`config.mk`:
```
export PLATFORM = ihp-sg13g2
export DESIGN_NAME = inst_fetch_flat
export DESIGN_NICKNAME = d
export VERILOG_FILES = /design/src/rtl/inst_fetch_pkg.sv /design/src/rtl/inst_fetch_if.sv /design/src/rtl/inst_fetch_fifo.sv /design/src/rtl/inst_fetch.sv /design/src/flat_wrapper.sv
export SDC_FILE = /design/constraint.sdc
export NUM_CORES = 1
export LEC_CHECK = 0
export BUFFER_PORTS_ARGS = -buffer_cell sg13g2_buf_2
export CELL_PAD_IN_SITES_DETAIL_PLACEMENT = 1
export CELL_PAD_IN_SITES_GLOBAL_PLACEMENT = 2
export CORE_MARGIN = 20
export CORE_UTILIZATION = 38
export CTS_CLUSTER_SIZE = 7
export DETAILED_ROUTE_END_ITERATION = 8
export PLACE_DENSITY = 0.87
export SLEW_MARGIN = 30
export SYNTH_ARGS = -nofsm -noshare
export SYNTH_HDL_FRONTEND = slang
export SYNTH_SLANG_ARGS = --single-unit
```
`constraint.sdc`:
```
create_clock -name clk -period 3.6 [get_ports clk]
set_input_delay 0.36 -clock clk [delete_from_list [all_inputs] [get_ports clk]]
set_output_delay 0.36 -clock clk [all_outputs]
set_load 0.01 [all_outputs]
```
`src/rtl/inst_fetch_pkg.sv`:
```
// Shared core types for the fetch path.
// Bus word, instruction view and fetch buffer entry.
package inst_fetch_pkg;

  localparam logic [31:0] RESET_VECTOR = 32'h0000_0000;

  typedef logic [31:0] dataBus_t;

  typedef union packed {
    logic [31:0] raw;
    struct packed {
      logic [24:0] body;
      logic [6:0]  opcode;
    } f;
  } instruction_u;

  typedef struct packed {
    dataBus_t     pc;
    instruction_u inst;
  } fetch_entry_t;

endpackage

```
`src/rtl/inst_fetch_if.sv`:
```
// Fetch bus: instruction memory request side and
// decode-facing valid/ready side.
interface inst_fetch_if;
  import inst_fetch_pkg::*;

  logic         rd_en;
  dataBus_t     addr;
  instruction_u instruction;
  logic         inst_ready;

  logic         if_valid;
  logic         if_ready;
  instruction_u if_inst;
  dataBus_t     if_pc;

  modport master (
    output rd_en, addr, if_valid, if_inst, if_pc,
    input  instruction, inst_ready, if_ready
  );

  modport slave (
    input  rd_en, addr, if_valid, if_inst, if_pc,
    output instruction, inst_ready, if_ready
  );

endinterface

```
`src/rtl/inst_fetch_fifo.sv`:
```
// Small synchronous FIFO with flush and occupancy count.
// Storage clears on reset so the head reads zero when idle.
module fetch_fifo #(
  parameter int WIDTH = 32,
  parameter int DEPTH = 2,
  localparam int AW = $clog2(DEPTH),
  localparam int CW = AW + 1
) (
  input  logic             clk,
  input  logic             rst,
  input  logic             en_i,
  input  logic             push_i,
  input  logic             pop_i,
  input  logic             flush_i,
  input  logic [WIDTH-1:0] din_i,
  output logic [WIDTH-1:0] dout_o,
  output logic [CW-1:0]    count_o
);

  logic [WIDTH-1:0] mem_q [DEPTH];
  logic [AW-1:0]    wr_q, wr_d;
  logic [AW-1:0]    rd_q, rd_d;
  logic [CW-1:0]    cnt_q, cnt_d;

  always_comb begin
    wr_d  = wr_q;
    rd_d  = rd_q;
    cnt_d = cnt_q;
    if (flush_i) begin
      wr_d  = '0;
      rd_d  = '0;
      cnt_d = '0;
    end else begin
      if (push_i) wr_d = wr_q + AW'(1);
      if (pop_i)  rd_d = rd_q + AW'(1);
      cnt_d = cnt_q + CW'(push_i) - CW'(pop_i);
    end
  end

  always_ff @(posedge clk) begin
    if (en_i) begin
      if (rst) begin
        wr_q  <= '0;
        rd_q  <= '0;
        cnt_q <= '0;
        for (int i = 0; i < DEPTH; i++)
          mem_q[i] <= '0;
      end else begin
        wr_q  <= wr_d;
        rd_q  <= rd_d;
        cnt_q <= cnt_d;
        if (push_i && !flush_i)
          mem_q[wr_q] <= din_i;
      end
    end
  end

  assign dout_o  = mem_q[rd_q];
  assign count_o = cnt_q;

endmodule

```
`src/rtl/inst_fetch.sv`:
```
// Instruction fetch: PC, memory requests, redirects,
// and a small buffer toward decode.
module inst_fetch
  import inst_fetch_pkg::*;
#(
  parameter logic [31:0] RESET_PC   = RESET_VECTOR,
  parameter int          FIFO_DEPTH = 2
) (
  input  logic               clk,
  input  logic               rst,
  input  logic               clk_en,
  inst_fetch_if.master       bus,
  input  logic               redirect_en,
  input  dataBus_t           redirect_pc,
  output logic               fetch_misaligned
);

  localparam int CW = $clog2(FIFO_DEPTH) + 1;

  dataBus_t      pc_q, pc_d;
  logic          mis_q, mis_d;
  logic [CW-1:0] count;
  fetch_entry_t  entry;
  fetch_entry_t  head;
  logic          capture;
  logic          pop;

  // Request is independent of this cycle's pop: no if_ready -> rd_en path.
  assign bus.rd_en = clk_en & ~rst & (count < CW'(FIFO_DEPTH));
  assign bus.addr  = {2'b00, pc_q[31:2]};

  assign capture = bus.rd_en & bus.inst_ready;
  assign bus.if_valid = (count != '0) & ~redirect_en;
  assign pop = bus.if_valid & bus.if_ready;

  assign entry = '{pc: pc_q, inst: bus.instruction};

  always_comb begin
    pc_d  = pc_q;
    mis_d = 1'b0;
    if (redirect_en) begin
      pc_d  = {redirect_pc[31:2], 2'b00};
      mis_d = |redirect_pc[1:0];
    end else if (capture) begin
      pc_d = pc_q + 32'd4;
    end
  end

  always_ff @(posedge clk) begin
    if (clk_en) begin
      if (rst) begin
        pc_q  <= RESET_PC;
        mis_q <= 1'b0;
      end else begin
        pc_q  <= pc_d;
        mis_q <= mis_d;
      end
    end
  end

  fetch_fifo #(
    .WIDTH ($bits(fetch_entry_t)),
    .DEPTH (FIFO_DEPTH)
  ) u_fifo (
    .clk     (clk),
    .rst     (rst),
    .en_i    (clk_en),
    .push_i  (capture),
    .pop_i   (pop),
    .flush_i (redirect_en),
    .din_i   (entry),
    .dout_o  (head),
    .count_o (count)
  );

  assign bus.if_inst     = head.inst;
  assign bus.if_pc       = head.pc;
  assign fetch_misaligned = mis_q;

endmodule

```
`src/flat_wrapper.sv`:
```
// flat-port wrapper written by rule: the top's interface ports become plain ports
module inst_fetch_flat import inst_fetch_pkg::*;
#(
  parameter logic [31:0] RESET_PC   = RESET_VECTOR,
  parameter int          FIFO_DEPTH = 2
)
  (clk, rst, clk_en, redirect_en, redirect_pc, fetch_misaligned, bus_rd_en, bus_addr, bus_if_valid, bus_if_inst, bus_if_pc, bus_instruction, bus_inst_ready, bus_if_ready);
  inst_fetch_if bus_i ();
  input  logic clk;
  input  logic rst;
  input  logic clk_en;
  input  logic redirect_en;
  input  dataBus_t redirect_pc;
  output logic fetch_misaligned;
  output wire logic [$bits(bus_i.rd_en)-1:0] bus_rd_en;
  output wire logic [$bits(bus_i.addr)-1:0] bus_addr;
  output wire logic [$bits(bus_i.if_valid)-1:0] bus_if_valid;
  output wire logic [$bits(bus_i.if_inst)-1:0] bus_if_inst;
  output wire logic [$bits(bus_i.if_pc)-1:0] bus_if_pc;
  input wire logic [$bits(bus_i.instruction)-1:0] bus_instruction;
  input wire logic [$bits(bus_i.inst_ready)-1:0] bus_inst_ready;
  input wire logic [$bits(bus_i.if_ready)-1:0] bus_if_ready;
  assign bus_rd_en = bus_i.rd_en;
  assign bus_addr = bus_i.addr;
  assign bus_if_valid = bus_i.if_valid;
  assign bus_if_inst = bus_i.if_inst;
  assign bus_if_pc = bus_i.if_pc;
  assign bus_i.instruction = bus_instruction;
  assign bus_i.inst_ready = bus_inst_ready;
  assign bus_i.if_ready = bus_if_ready;
  inst_fetch #(.RESET_PC(RESET_PC), .FIFO_DEPTH(FIFO_DEPTH)) u_core (.clk(clk), .rst(rst), .clk_en(clk_en), .bus(bus_i), .redirect_en(redirect_en), .redirect_pc(redirect_pc), .fetch_misaligned(fetch_misaligned));
endmodule
```
==> reports/qor.csv, run 1 <==
stage,metric,value,unit
run_status,outcome,finished with violations,
run_status,violations,fanout limit,
drt,wl,34800,µm
placed_design,port_buffers,164,
drt,avgViaCountPerCell,5.26,
placed_design,routabilityCongestion,0.522,
timing,fin_skew,0.00566,ns
synth,synth-seq-cells,160,
synth,synth_cells,999,
synth,yosysTopAreaCell,dfrbpq_1,
power,worst_ir_drop_vdd,6.29,mV
synth,syn_area,14700,µm²
timing,timing.final.crit_share,58.5,%
timing,min_period,2.10,ns
synth,netlist.area_leader.share,53.5,%
critical_path,crit_required,3.24,ns
critical_path,cp-end-kind,output port,
global_routing,antenna_found_initial,0,
synth,synth_most_common_cell,o21ai_1,
power,power_density,256,nW/µm²
floorplan,io_pins,169,
timing,fmax,475,MHz
global_routing,grt_pass1_vias,7847,
clock_tree,post_cts_resized,0,
timing,max_slew.worst_pin.slew,0.455,ns
timing,slew_headroom,81.8,%
drt,dr.first_iter.drc_count,229,
timing,setup_viol,0,
clock_tree,cts_hold_buf,0,
clock_tree,cts_tree,built,
floorplan,taps,0,
timing,finalSetupTns,0,ns
flow_run,maxCapViolCount,0,
power,power_switching_share,17.5,%
floorplan,die_w,236,µm
clock_tree,cts.clk_slew.worst_paths,0.03,ns
synth,synth_seq_area_share,53.5,%
drt,routedWlPerCell,25.3,µm
timing,slew_violations,0,
synth,synth_area_leaders,"dfrbpq_1 53%, o21ai_1 14%, nand2_1 10%",
clock_tree,clock_sinks,160,
critical_path,cp.arrival,1.74,ns
placed_design,place_hpwl,27300,µm
power,power.share.clock,40.0,%
global_routing,grt_max_degree,17,
power,internal-power,3.96,mW
drt,drc,0,
clock_tree,cts_max_level,5,
synth,yosysWarnings,1,
layout,fill_cells,2684,
layout,multi_input_area,5350,µm²
power,p_leak,1150,nW
min_path,min_path_type,in -> reg,
synth,synth.distinct_cells,30,
synth,post_synth.cell_area_avg,14.7,µm²
clock_tree,numCtsBuffers,49,
drt,ant_nets,0,
layout,seqCellArea,7840,µm²
layout,area_growth_syn_to_layout,27.9,%
timing,drv_fanout,1,
clock_tree,root_buffer,buf_8,
timing,rsz0062_at_grt,false,
clock_tree,worstSkewPairLatency,0.37,ns
timing,finalHoldViolCount,0,
synth,yosys-top-cells-count,"226 x o21ai_1, 211 x nand2_1, 160 x dfrbpq_1",
clock_tree,cts.path.max_buffers,3,
floorplan,core_area,37800,µm²
floorplan,rows,51,
layout,n_antenna_cell,0,
critical_path,cp_max_fo,8,
drt,drtPass1Iterations,4,
synth,synth_flop_cell,dfrbpq_1,
critical_path,worstSetupPathType,reg -> out,
layout,drive_above_1_share,15.8,%
power,combPwrFrac,6.5,%
floorplan,die_y,236,µm
global_routing,grt.total_usage,8.24,%
timing,hold_ws,0.155,ns
clock_tree,cts_setup_buffers,0,
layout,nets,1448,
power,seqPwrFrac,53.6,%
drt,vias,7243,
global_routing,grt_overflow,0,
floorplan,start_util,38.8,%
critical_path,start_kind,flip-flop,
power,power.switching,0.841,mW
global_routing,grt_pass1_wl,53100,µm
floorplan,dieArea,55900,µm²
-- critical path: stages (launching register included) --
cell	delay, ns
dfrbpq_1	0.24
buf_1	0.19
buf_1	0.17
buf_1	0.17
buf_1	0.17
buf_1	0.19
nand2_1	0.08
o21ai_1	0.05
buf_2	0.11
-- power groups by stage --
stage	Clock (mW)	Sequential [mW]	Combinational [mW]
floorplan	0	2.57	0.182
finish	1.92	2.57	0.311
detailed placement	0	2.59	0.312
CTS	1.95	2.57	0.314
global placement	0	2.59	0.309
global route	2.04	2.58	0.350
-- worst paths after layout --
path	endpoint	start	slack (ns)	cells after the start
setup / recovery	bus_if_inst[23]	flip-flop	1.50	8
hold reg to reg	u_core.fetch_misaligned	u_core.fetch_misaligned	0.29	2
setup reg to reg	u_core.pc_q[25]	u_core.pc_q[2]	1.66	6
hold / removal	u_core.u_fifo.mem_q[1][28]	bus_instruction[28]	0.16	3
-- metal layers --
metal / track usage (%) / part of all wire [%] / routed length (µm)
Metal5: 0 / 0 / 0
Metal4: 0.0393 / 0.85 / 297
Metal3: 14.1 / 47 / 16400
Metal2: 19.4 / 52 / 18100
-- cells in the final DEF (no fill, tap or decap), types with 12 or more instances in the layout --
cell and instances:
and2_1 13, o21ai_1 226, inv_1 135, tiehi 160, nor3_1 15, a21oi_1 17, buf_1 88, buf_8 33
buf_2 165, buf_16 16, a22oi_1 12, dfrbpq_1 160, nand2_1 211, nand3_1 36, nor2_1 26, nand4_1 16
-- logic make-up (layout without fill, tap and decap cells) --
logic type	after synthesis	count (layout)	synth area share (%)
other cells	2	164	0.0990
buf+inv	222	437	9.98
flops	160	160	53.5
simple gates	351	351	19.7
xor+xnor	2	2	0.198
compound gates	262	262	16.5
-- registers in the layout (all words and copies together) (netlist names), named ones only --
| register | cells |
|---|---|
| u_core.fetch_misaligned | 1 |
| u_core.pc_q | 30 |
| u_core.u_fifo.count_o | 2 |
| u_core.u_fifo.mem_q | 124 |
| u_core.u_fifo.rd_q | 1 |
| u_core.u_fifo.wr_q | 1 |
-- final cells by class --
type                    count  area share [%]
flip-flops and latches    160            41.8
multi-input cells         615            28.5
repair buffers            253            11.4
clock buffers              49            8.02
tie cells                 164            6.35
inverters                 135            3.92
-- stage by stage --
step | total power [mW] | std cells | util [%] | setup WS, ns | instance area, µm²
floorplan | 2.76 | 1161 | - | 2.22 | 15800
detailed placement | 2.90 | 1327 | 45.7 | 1.39 | 17200
finish | 4.80 | 1376 | 49.7 | 1.50 | 18700
global placement | 2.90 | 1327 | 45.7 | 1.49 | 17200
CTS | 4.83 | 1376 | 49.7 | 1.46 | 18700
global route | 4.96 | 1376 | 49.7 | 1.27 | 18700
No activity file was read; power rests on OpenSTA's default activity.
==> run 2, diff against run 1 <==
--- a/config.mk
+++ b/config.mk
@@ -9,10 +9,10 @@
 export CELL_PAD_IN_SITES_DETAIL_PLACEMENT = 1
 export CELL_PAD_IN_SITES_GLOBAL_PLACEMENT = 2
 export CORE_MARGIN = 20
-export CORE_UTILIZATION = 38
+export CORE_UTILIZATION = 35
 export CTS_CLUSTER_SIZE = 7
 export DETAILED_ROUTE_END_ITERATION = 8
-export PLACE_DENSITY = 0.87
+export PLACE_DENSITY = 0.81
 export SLEW_MARGIN = 30
 export SYNTH_ARGS = -nofsm -noshare
 export SYNTH_HDL_FRONTEND = slang
==> constraint.sdc (replaced) <==
create_clock -name clk -period 2 [get_ports clk]
set_input_delay 0.2 -clock clk [delete_from_list [all_inputs] [get_ports clk]]
set_output_delay 0.2 -clock clk [all_outputs]
set_load 0.01 [all_outputs]
==> reports/qor.csv, run 2 (synthesis gave the netlist of run 1 again) <==
stage,metric,value,unit,change
power,power.switching,1.53,mW,+82%
clock_tree,clock_sinks,160,,unchanged
power,power_switching_share,17.6,%,+0.072 points
drt,vias,7390,,+2.0%
global_routing,grt_pass1_wl,55200,µm,+3.8%
timing,setup_viol,0,,unchanged
min_path,min_path_type,in -> reg,,
placed_design,routabilityCongestion,0.530,,+1.4%
power,internal-power,7.16,mW,+81%
critical_path,worstSetupPathType,reg -> out,,
critical_path,crit_cells,6,,-2
critical_path,critPathMaxStageDelay,0.30,ns,+0.06 ns
placed_design,place_hpwl,28000,µm,+2.6%
power,combPwrFrac,6.9,%,+0.4 points
critical_path,start_kind,flip-flop,,
timing,rsz0062_at_grt,false,,
global_routing,grt_pass1_vias,8176,,+4.2%
floorplan,die_y,245,µm,+3.5%
critical_path,cp.arrival,1.46,ns,-0.28 ns
flow_run,maxCapViolCount,0,,unchanged
global_routing,grt_overflow,0,,unchanged
drt,dr.first_iter.drc_count,259,,+13%
timing,min_period,1.66,ns,
layout,fin_util,47.3,%,-2.3 points
floorplan,dieArea,59900,µm²,+7.1%
critical_path,cp-end-kind,output port,,
timing,drv_fanout,1,,unchanged
clock_tree,numCtsBuffers,49,,unchanged
timing,setup_ws,0.341,ns,-1.15 ns
power,power,8.69,mW,+81%
timing,finalSetupTns,0,ns,unchanged
layout,largest_reg_flops,124,,unchanged
clock_tree,cts_max_level,5,,unchanged
run_status,outcome,finished with violations,,
layout,mostFrequentLayoutCell,o21ai_1,,
critical_path,cp_slowest_cell,dfrbpq_1,,
critical_path,critPathBufInv,4,,-2
critical_path,r2r_cells,9,,+3
layout,nets,1491,,+3.0%
layout,top_register,u_core.u_fifo.mem_q,,
power,power.share.clock,39.8,%,-0.2 points
clock_tree,root_buffer,buf_8,,
placed_design,place_ws,0.258,ns,-1.13 ns
timing,fmax,603,MHz,
power,p_leak,1320,nW,+15%
timing,slew_violations,0,,unchanged
floorplan,rows,53,,+3.9%
critical_path,rrSetupSlack,0.36,ns,-1.30 ns
layout,n_antenna_cell,0,,unchanged
layout,fin_cells,1419,,+3.1%
drt,routedWlPerCell,25.5,µm,+1.1%
critical_path,crit_chain,buf_1 -> buf_1 -> buf_1 -> nand2_1 -> o21ai_1 -> buf_2,,
drt,wl,36200,µm,+4.2%
floorplan,core_area,41000,µm²,+8.5%
global_routing,antenna_found_initial,0,,unchanged
drt,drc,0,,unchanged
clock_tree,cts.clk_slew.worst_paths,0.03,ns,about the same
timing,finalHoldViolCount,0,,unchanged
global_routing,grt.total_usage,8.02,%,-0.22 points
layout,drive_above_1_share,16.2,%,+0.44 points
power,seqPwrFrac,53.3,%,-0.3 points
power,power_density,448,nW/µm²,+75%
floorplan,start_util,35.8,%,-3.0 points
clock_tree,cts_tree,built,,
clock_tree,cts_setup_buffers,0,,unchanged
global_routing,grt_max_degree,17,,unchanged
drt,avgViaCountPerCell,5.21,,-1.1%
clock_tree,cts_hold_buf,32,,+32
critical_path,worstReg2RegStart,u_core.u_fifo.count_o[1],,
timing,slew_headroom,83.9,%,+2.0 points
timing,max_slew.worst_pin.slew,0.405,ns,-0.0506 ns
layout,fill_cells,2903,,+8.2%
placed_design,port_buffers,164,,unchanged
floorplan,die_w,245,µm,+3.5%
critical_path,crit_family,buffers and inverters,,
floorplan,taps,0,,unchanged
run_status,violations,fanout limit,,
clock_tree,post_cts_resized,0,,unchanged
timing,fin_skew,0.00474,ns,-0.000922 ns
drt,drtPass1Iterations,4,,unchanged
critical_path,endpoint,bus_if_pc[31],,
clock_tree,cts.path.max_buffers,3,,unchanged
clock_tree,worstSkewPairLatency,0.37,ns,about the same
critical_path,cp_common_cell,buf_1,,
layout,final_cell_mix,"226 x o21ai_1, 211 x nand2_1, 177 x buf_2",,
drt,ant_nets,0,,unchanged
layout,area_growth_syn_to_layout,32.3,%,
floorplan,io_pins,169,,unchanged
placed_design,placed_cells,1338,,+0.83%
power,worst_ir_drop_vdd,6.33,mV,+0.67%
critical_path,crit_required,1.80,ns,-1.44 ns
timing,timing.final.crit_share,83.0,%,
critical_path,rr_endpoint,u_core.u_fifo.mem_q[0][20],,
critical_path,cp_max_fo,8,,unchanged
==> run 2: changes by cell type in the layout (fill, tap and decap cells not counted) <==
cell | before | now
buf_1 | 88 | 86
buf_2 | 165 | 177
buf_8 | 33 | 34
dlygate4sd3_1 | 0 | 32
==> run 2: power groups by stage <==
| stage | registers (mW) | logic [mW] | clock network (mW) |
|---|---|---|---|
| 3_3_place_gp | 4.67 | 0.562 | 0 |
| 3_5_place_dp | 4.67 | 0.568 | 0 |
| 6_report | 4.63 | 0.602 | 3.46 |
| 5_1_grt | 4.65 | 0.678 | 3.66 |
| 2_1_floorplan | 4.63 | 0.327 | 0 |
| 4_1_cts | 4.63 | 0.610 | 3.52 |
==> run 2: cell type report <==
| class | count | area (µm²) | area share [%] |
|---|---|---|---|
| flip-flops and latches | 160 | 7840 | 40.4 |
| multi-input cells | 615 | 5350 | 27.6 |
| inverters | 135 | 735 | 3.79 |
| repair buffers | 296 | 2780 | 14.3 |
| tie cells | 164 | 1190 | 6.14 |
| clock buffers | 49 | 1500 | 7.76 |
==> run 2: how the worst min path moves through the flow <==
stage | startpoint | endpoint | slack, ns | depth (start not counted)
after floorplan | u_core.u_fifo.rd_q | flip-flop | 0.27 | 1
after global placement | u_core.fetch_misaligned | u_core.fetch_misaligned | 0.28 | 2
after detailed placement | u_core.fetch_misaligned | u_core.fetch_misaligned | 0.29 | 2
after CTS | redirect_pc[28] | u_core.pc_q[28] | 0.01 | 3
after global routing | redirect_pc[28] | u_core.pc_q[28] | 0.007 | 3
final | redirect_pc[28] | u_core.pc_q[28] | 0.03 | 3
==> run 2: through the flow <==
stage	area (µm²)	hold WS (ns)
after CTS	19400	0.0110
after global placement	17400	0.282
after global routing	19400	0.00696
after floorplan	15800	0.273
final	19400	0.0293
after detailed placement	17400	0.287
==> run 2: metal layers <==
metal	routed length (µm)	global-route usage [%]	vias up	part of all wire, %
Metal4	189	0	0	0.52
Metal1	-	-	4041	-
Metal2	19100	19.1	3317	53
Metal3	16900	13.5	32	47
Metal5	0	0	-	0
==> run 2: worst min-delay path, cell delays in order <==
cell,delay [ns]
buf_2,0.06
nand3_1,0.03
nand3_1,0.07
==> run 3, diff against run 2 <==
==> constraint.sdc (replaced) <==
create_clock -name clk -period 1.55 [get_ports clk]
set_input_delay 0.155 -clock clk [delete_from_list [all_inputs] [get_ports clk]]
set_output_delay 0.155 -clock clk [all_outputs]
set_load 0.01 [all_outputs]
==> reports/qor.csv, run 3 (synthesis gave the netlist of run 1 again) <==
stage,metric,value,unit,change
run_status,outcome,finished with violations,,
run_status,violations,fanout limit,,
timing,min_period,1.42,ns,
power,seqPwrFrac,52.7,%,-0.6 points
min_path,hp-start,redirect_pc[19],,
drt,drc,0,,unchanged
drt,drtPass1Iterations,4,,unchanged
drt,wl_metal3,17200,µm,+1.8%
power,power_switching_share,17.7,%,+0.13 points
drt,avgViaCountPerCell,5.28,,+1.3%
timing,setup_viol,0,,unchanged
power,internal-power,9.29,mW,+30%
power,combPwrFrac,7.7,%,+0.8 points
drt,top_layer_used,Metal4,,
layout,top_register,u_core.u_fifo.mem_q,,
layout,multi_input_area,5350,µm²,+0.17%
layout,nets,1520,,+1.9%
clock_tree,numCtsBuffers,49,,unchanged
clock_tree,cts_setup_buffers,0,,unchanged
layout,mostFrequentLayoutCell,o21ai_1,,
critical_path,cp.arrival,1.67,ns,+0.21 ns
min_path,hold_depth,3,,unchanged
floorplan,io_pins,169,,unchanged
timing,slew_headroom,86.4,%,+2.6 points
layout,seqCellArea,7840,µm²,unchanged
timing,max_slew.worst_pin.slew,0.340,ns,-0.0645 ns
timing,drv_fanout,1,,unchanged
timing,finalHoldViolCount,0,,unchanged
critical_path,rr_endpoint,u_core.pc_q[28],,
critical_path,cp_slowest_cell,and4_2,,
critical_path,critPathBufInv,1,,-3
power,worst_ir_drop_vdd,26.6,mV,+320%
critical_path,worstSetupPathType,reg -> reg,,
critical_path,crit_family,simple AND/OR/NAND/NOR gates,,
critical_path,cp_max_fo,6,,-2
drt,dr.first_iter.drc_count,266,,+2.7%
drt,routedWlPerCell,25.7,µm,+0.74%
layout,largest_reg_flops,124,,unchanged
critical_path,cp-end-kind,flip-flop,,
min_path,hold_path_end,u_core.pc_q[19],,
critical_path,worstReg2RegStart,u_core.pc_q[11],,
critical_path,critPathMaxStageDelay,0.29,ns,about the same
layout,area_growth_syn_to_layout,36.1,%,
floorplan,rows,53,,unchanged
floorplan,die_y,245,µm,unchanged
layout,fill_cells,2887,,-0.55%
clock_tree,root_buffer,buf_8,,
power,power.share.clock,39.6,%,-0.2 points
layout,final_cell_mix,"226 x o21ai_1, 211 x nand2_1, 189 x buf_2",,
global_routing,grt_pass1_vias,8381,,+2.5%
power,power,11.3,mW,+30%
drt,wl,37200,µm,+2.8%
critical_path,start_kind,flip-flop,,
placed_design,placed_cells,1357,,+1.4%
drt,vias,7641,,+3.4%
timing,fmax,702,MHz,
floorplan,core_area,41000,µm²,unchanged
timing,slew_violations,0,,unchanged
drt,ant_nets,0,,unchanged
power,power_density,566,nW/µm²,+26%
timing,finalSetupTns,0,ns,unchanged
global_routing,grt_pass1_wl,57200,µm,+3.7%
power,power.switching,2.00,mW,+31%
drt,wl_metal2,19600,µm,+2.4%
timing,rsz0062_at_grt,true,,
layout,drive_above_1_share,18.0,%,+1.7 points
clock_tree,cts_tree,built,,
floorplan,start_util,35.8,%,unchanged
clock_tree,clock_sinks,160,,unchanged
power,p_leak,1300,nW,-1.5%
placed_design,port_buffers,164,,unchanged
floorplan,die_w,245,µm,unchanged
placed_design,routabilityCongestion,0.527,,-0.53%
layout,finish.instance_area,20000,µm²,+2.9%
global_routing,antenna_found_initial,0,,unchanged
clock_tree,worstSkewPairLatency,0.37,ns,about the same
clock_tree,cts_max_level,5,,unchanged
placed_design,place_hpwl,28600,µm,+2.1%
flow_run,maxCapViolCount,0,,unchanged
critical_path,cp_common_cell,nand3_1,,
drt,wl_metal4,440,µm,+130%
floorplan,taps,0,,unchanged
critical_path,crit_required,1.80,ns,about the same
timing,fin_skew,0.00620,ns,+0.00146 ns
clock_tree,cts.clk_slew.worst_paths,0.03,ns,about the same
placed_design,post_dp_cell_area,17700,µm²,+2.1%
global_routing,grt.total_usage,8.31,%,+0.29 points
timing,timing.final.crit_share,91.9,%,
global_routing,grt_overflow,0,,unchanged
layout,fin_util,48.7,%,+1.4 points
clock_tree,cts.path.max_buffers,3,,unchanged
critical_path,crit_chain,nand3_1 -> nor4_2 -> and4_2 -> buf_1 -> a21o_1 -> nand3_1,,
critical_path,r2r_cells,6,,-3
global_routing,grt_max_degree,17,,unchanged
min_path,min_path_type,in -> reg,,
floorplan,dieArea,59900,µm²,unchanged
critical_path,rrSetupSlack,0.13,ns,-0.23 ns
layout,fin_cells,1448,,+2.0%
layout,n_antenna_cell,0,,unchanged
## run 3: cell count changes in the layout (fill, tap and decap cells not counted)
cell / change
buf_8: +13
buf_2: +12
dlygate4sd3_1: +10
buf_1: -9
buf_4: +3
and4_1: -1
and4_2: +1
nor3_1: -1
nor3_2: +1
## run 3: timing repair
action / CTS / global route
endpoints found under the setup margin: 0 / 65
endpoints found under the hold margin: 73 / 1
resized for setup: 0 / 13
hold buffers: 41 / 1
## run 3: power groups by stage
stage	combinational (mW)	sequential, mW	clock [mW]
2_1_floorplan	0.422	5.98	0
3_3_place_gp	0.798	6.00	0
3_5_place_dp	0.806	6.00	0
4_1_cts	0.874	5.95	4.55
5_1_grt	0.976	5.97	4.73
6_report	0.871	5.95	4.47
## run 3: metrics by stage
stage               worst slack (ns)  hold WS, ns
detailed placement            0.0116        0.288
global placement              0.0763        0.281
global route                -0.00352       0.0109
CTS                           0.0308      0.00567
floorplan                      0.206        0.251
finish                         0.125       0.0205
## run 3: worst register-to-register path, stage delays in order, from the launching register on
cell and delay, ns:
dfrbpq_1 0.18, nand3_1 0.23, nor4_2 0.26, and4_2 0.29
buf_1 0.15, a21o_1 0.13, nand3_1 0.06
## run 3: layout make-up
type	instances	share of cell area [%]
sequential	160	39.3
multi-input combinational	615	26.8
timing repair buffer	325	16.7
clock buffer	49	7.54
tie	164	5.96
inverter	135	3.68
## run 3: how the worst max path moves through the flow
stage                                   startpoint                    endpoint  depth (start not counted)
after floorplan                     u_core.pc_q[3]             u_core.pc_q[22]                          7
after global placement                      clk_en  u_core.u_fifo.mem_q[1][29]                          9
after detailed placement                    clk_en  u_core.u_fifo.mem_q[0][20]                          9
after CTS                                flip-flop              bus_if_inst[4]                          5
after global routing      u_core.u_fifo.count_o[1]  u_core.u_fifo.mem_q[1][54]                          8
final                              u_core.pc_q[11]             u_core.pc_q[28]                          6
## run 3: routing by layer
layer | GRT usage [%] | up-vias
Metal1 | - | 4100
Metal2 | 19.7 | 3487
Metal3 | 14.1 | 54
Metal4 | 0 | 0
Metal5 | 0 | -
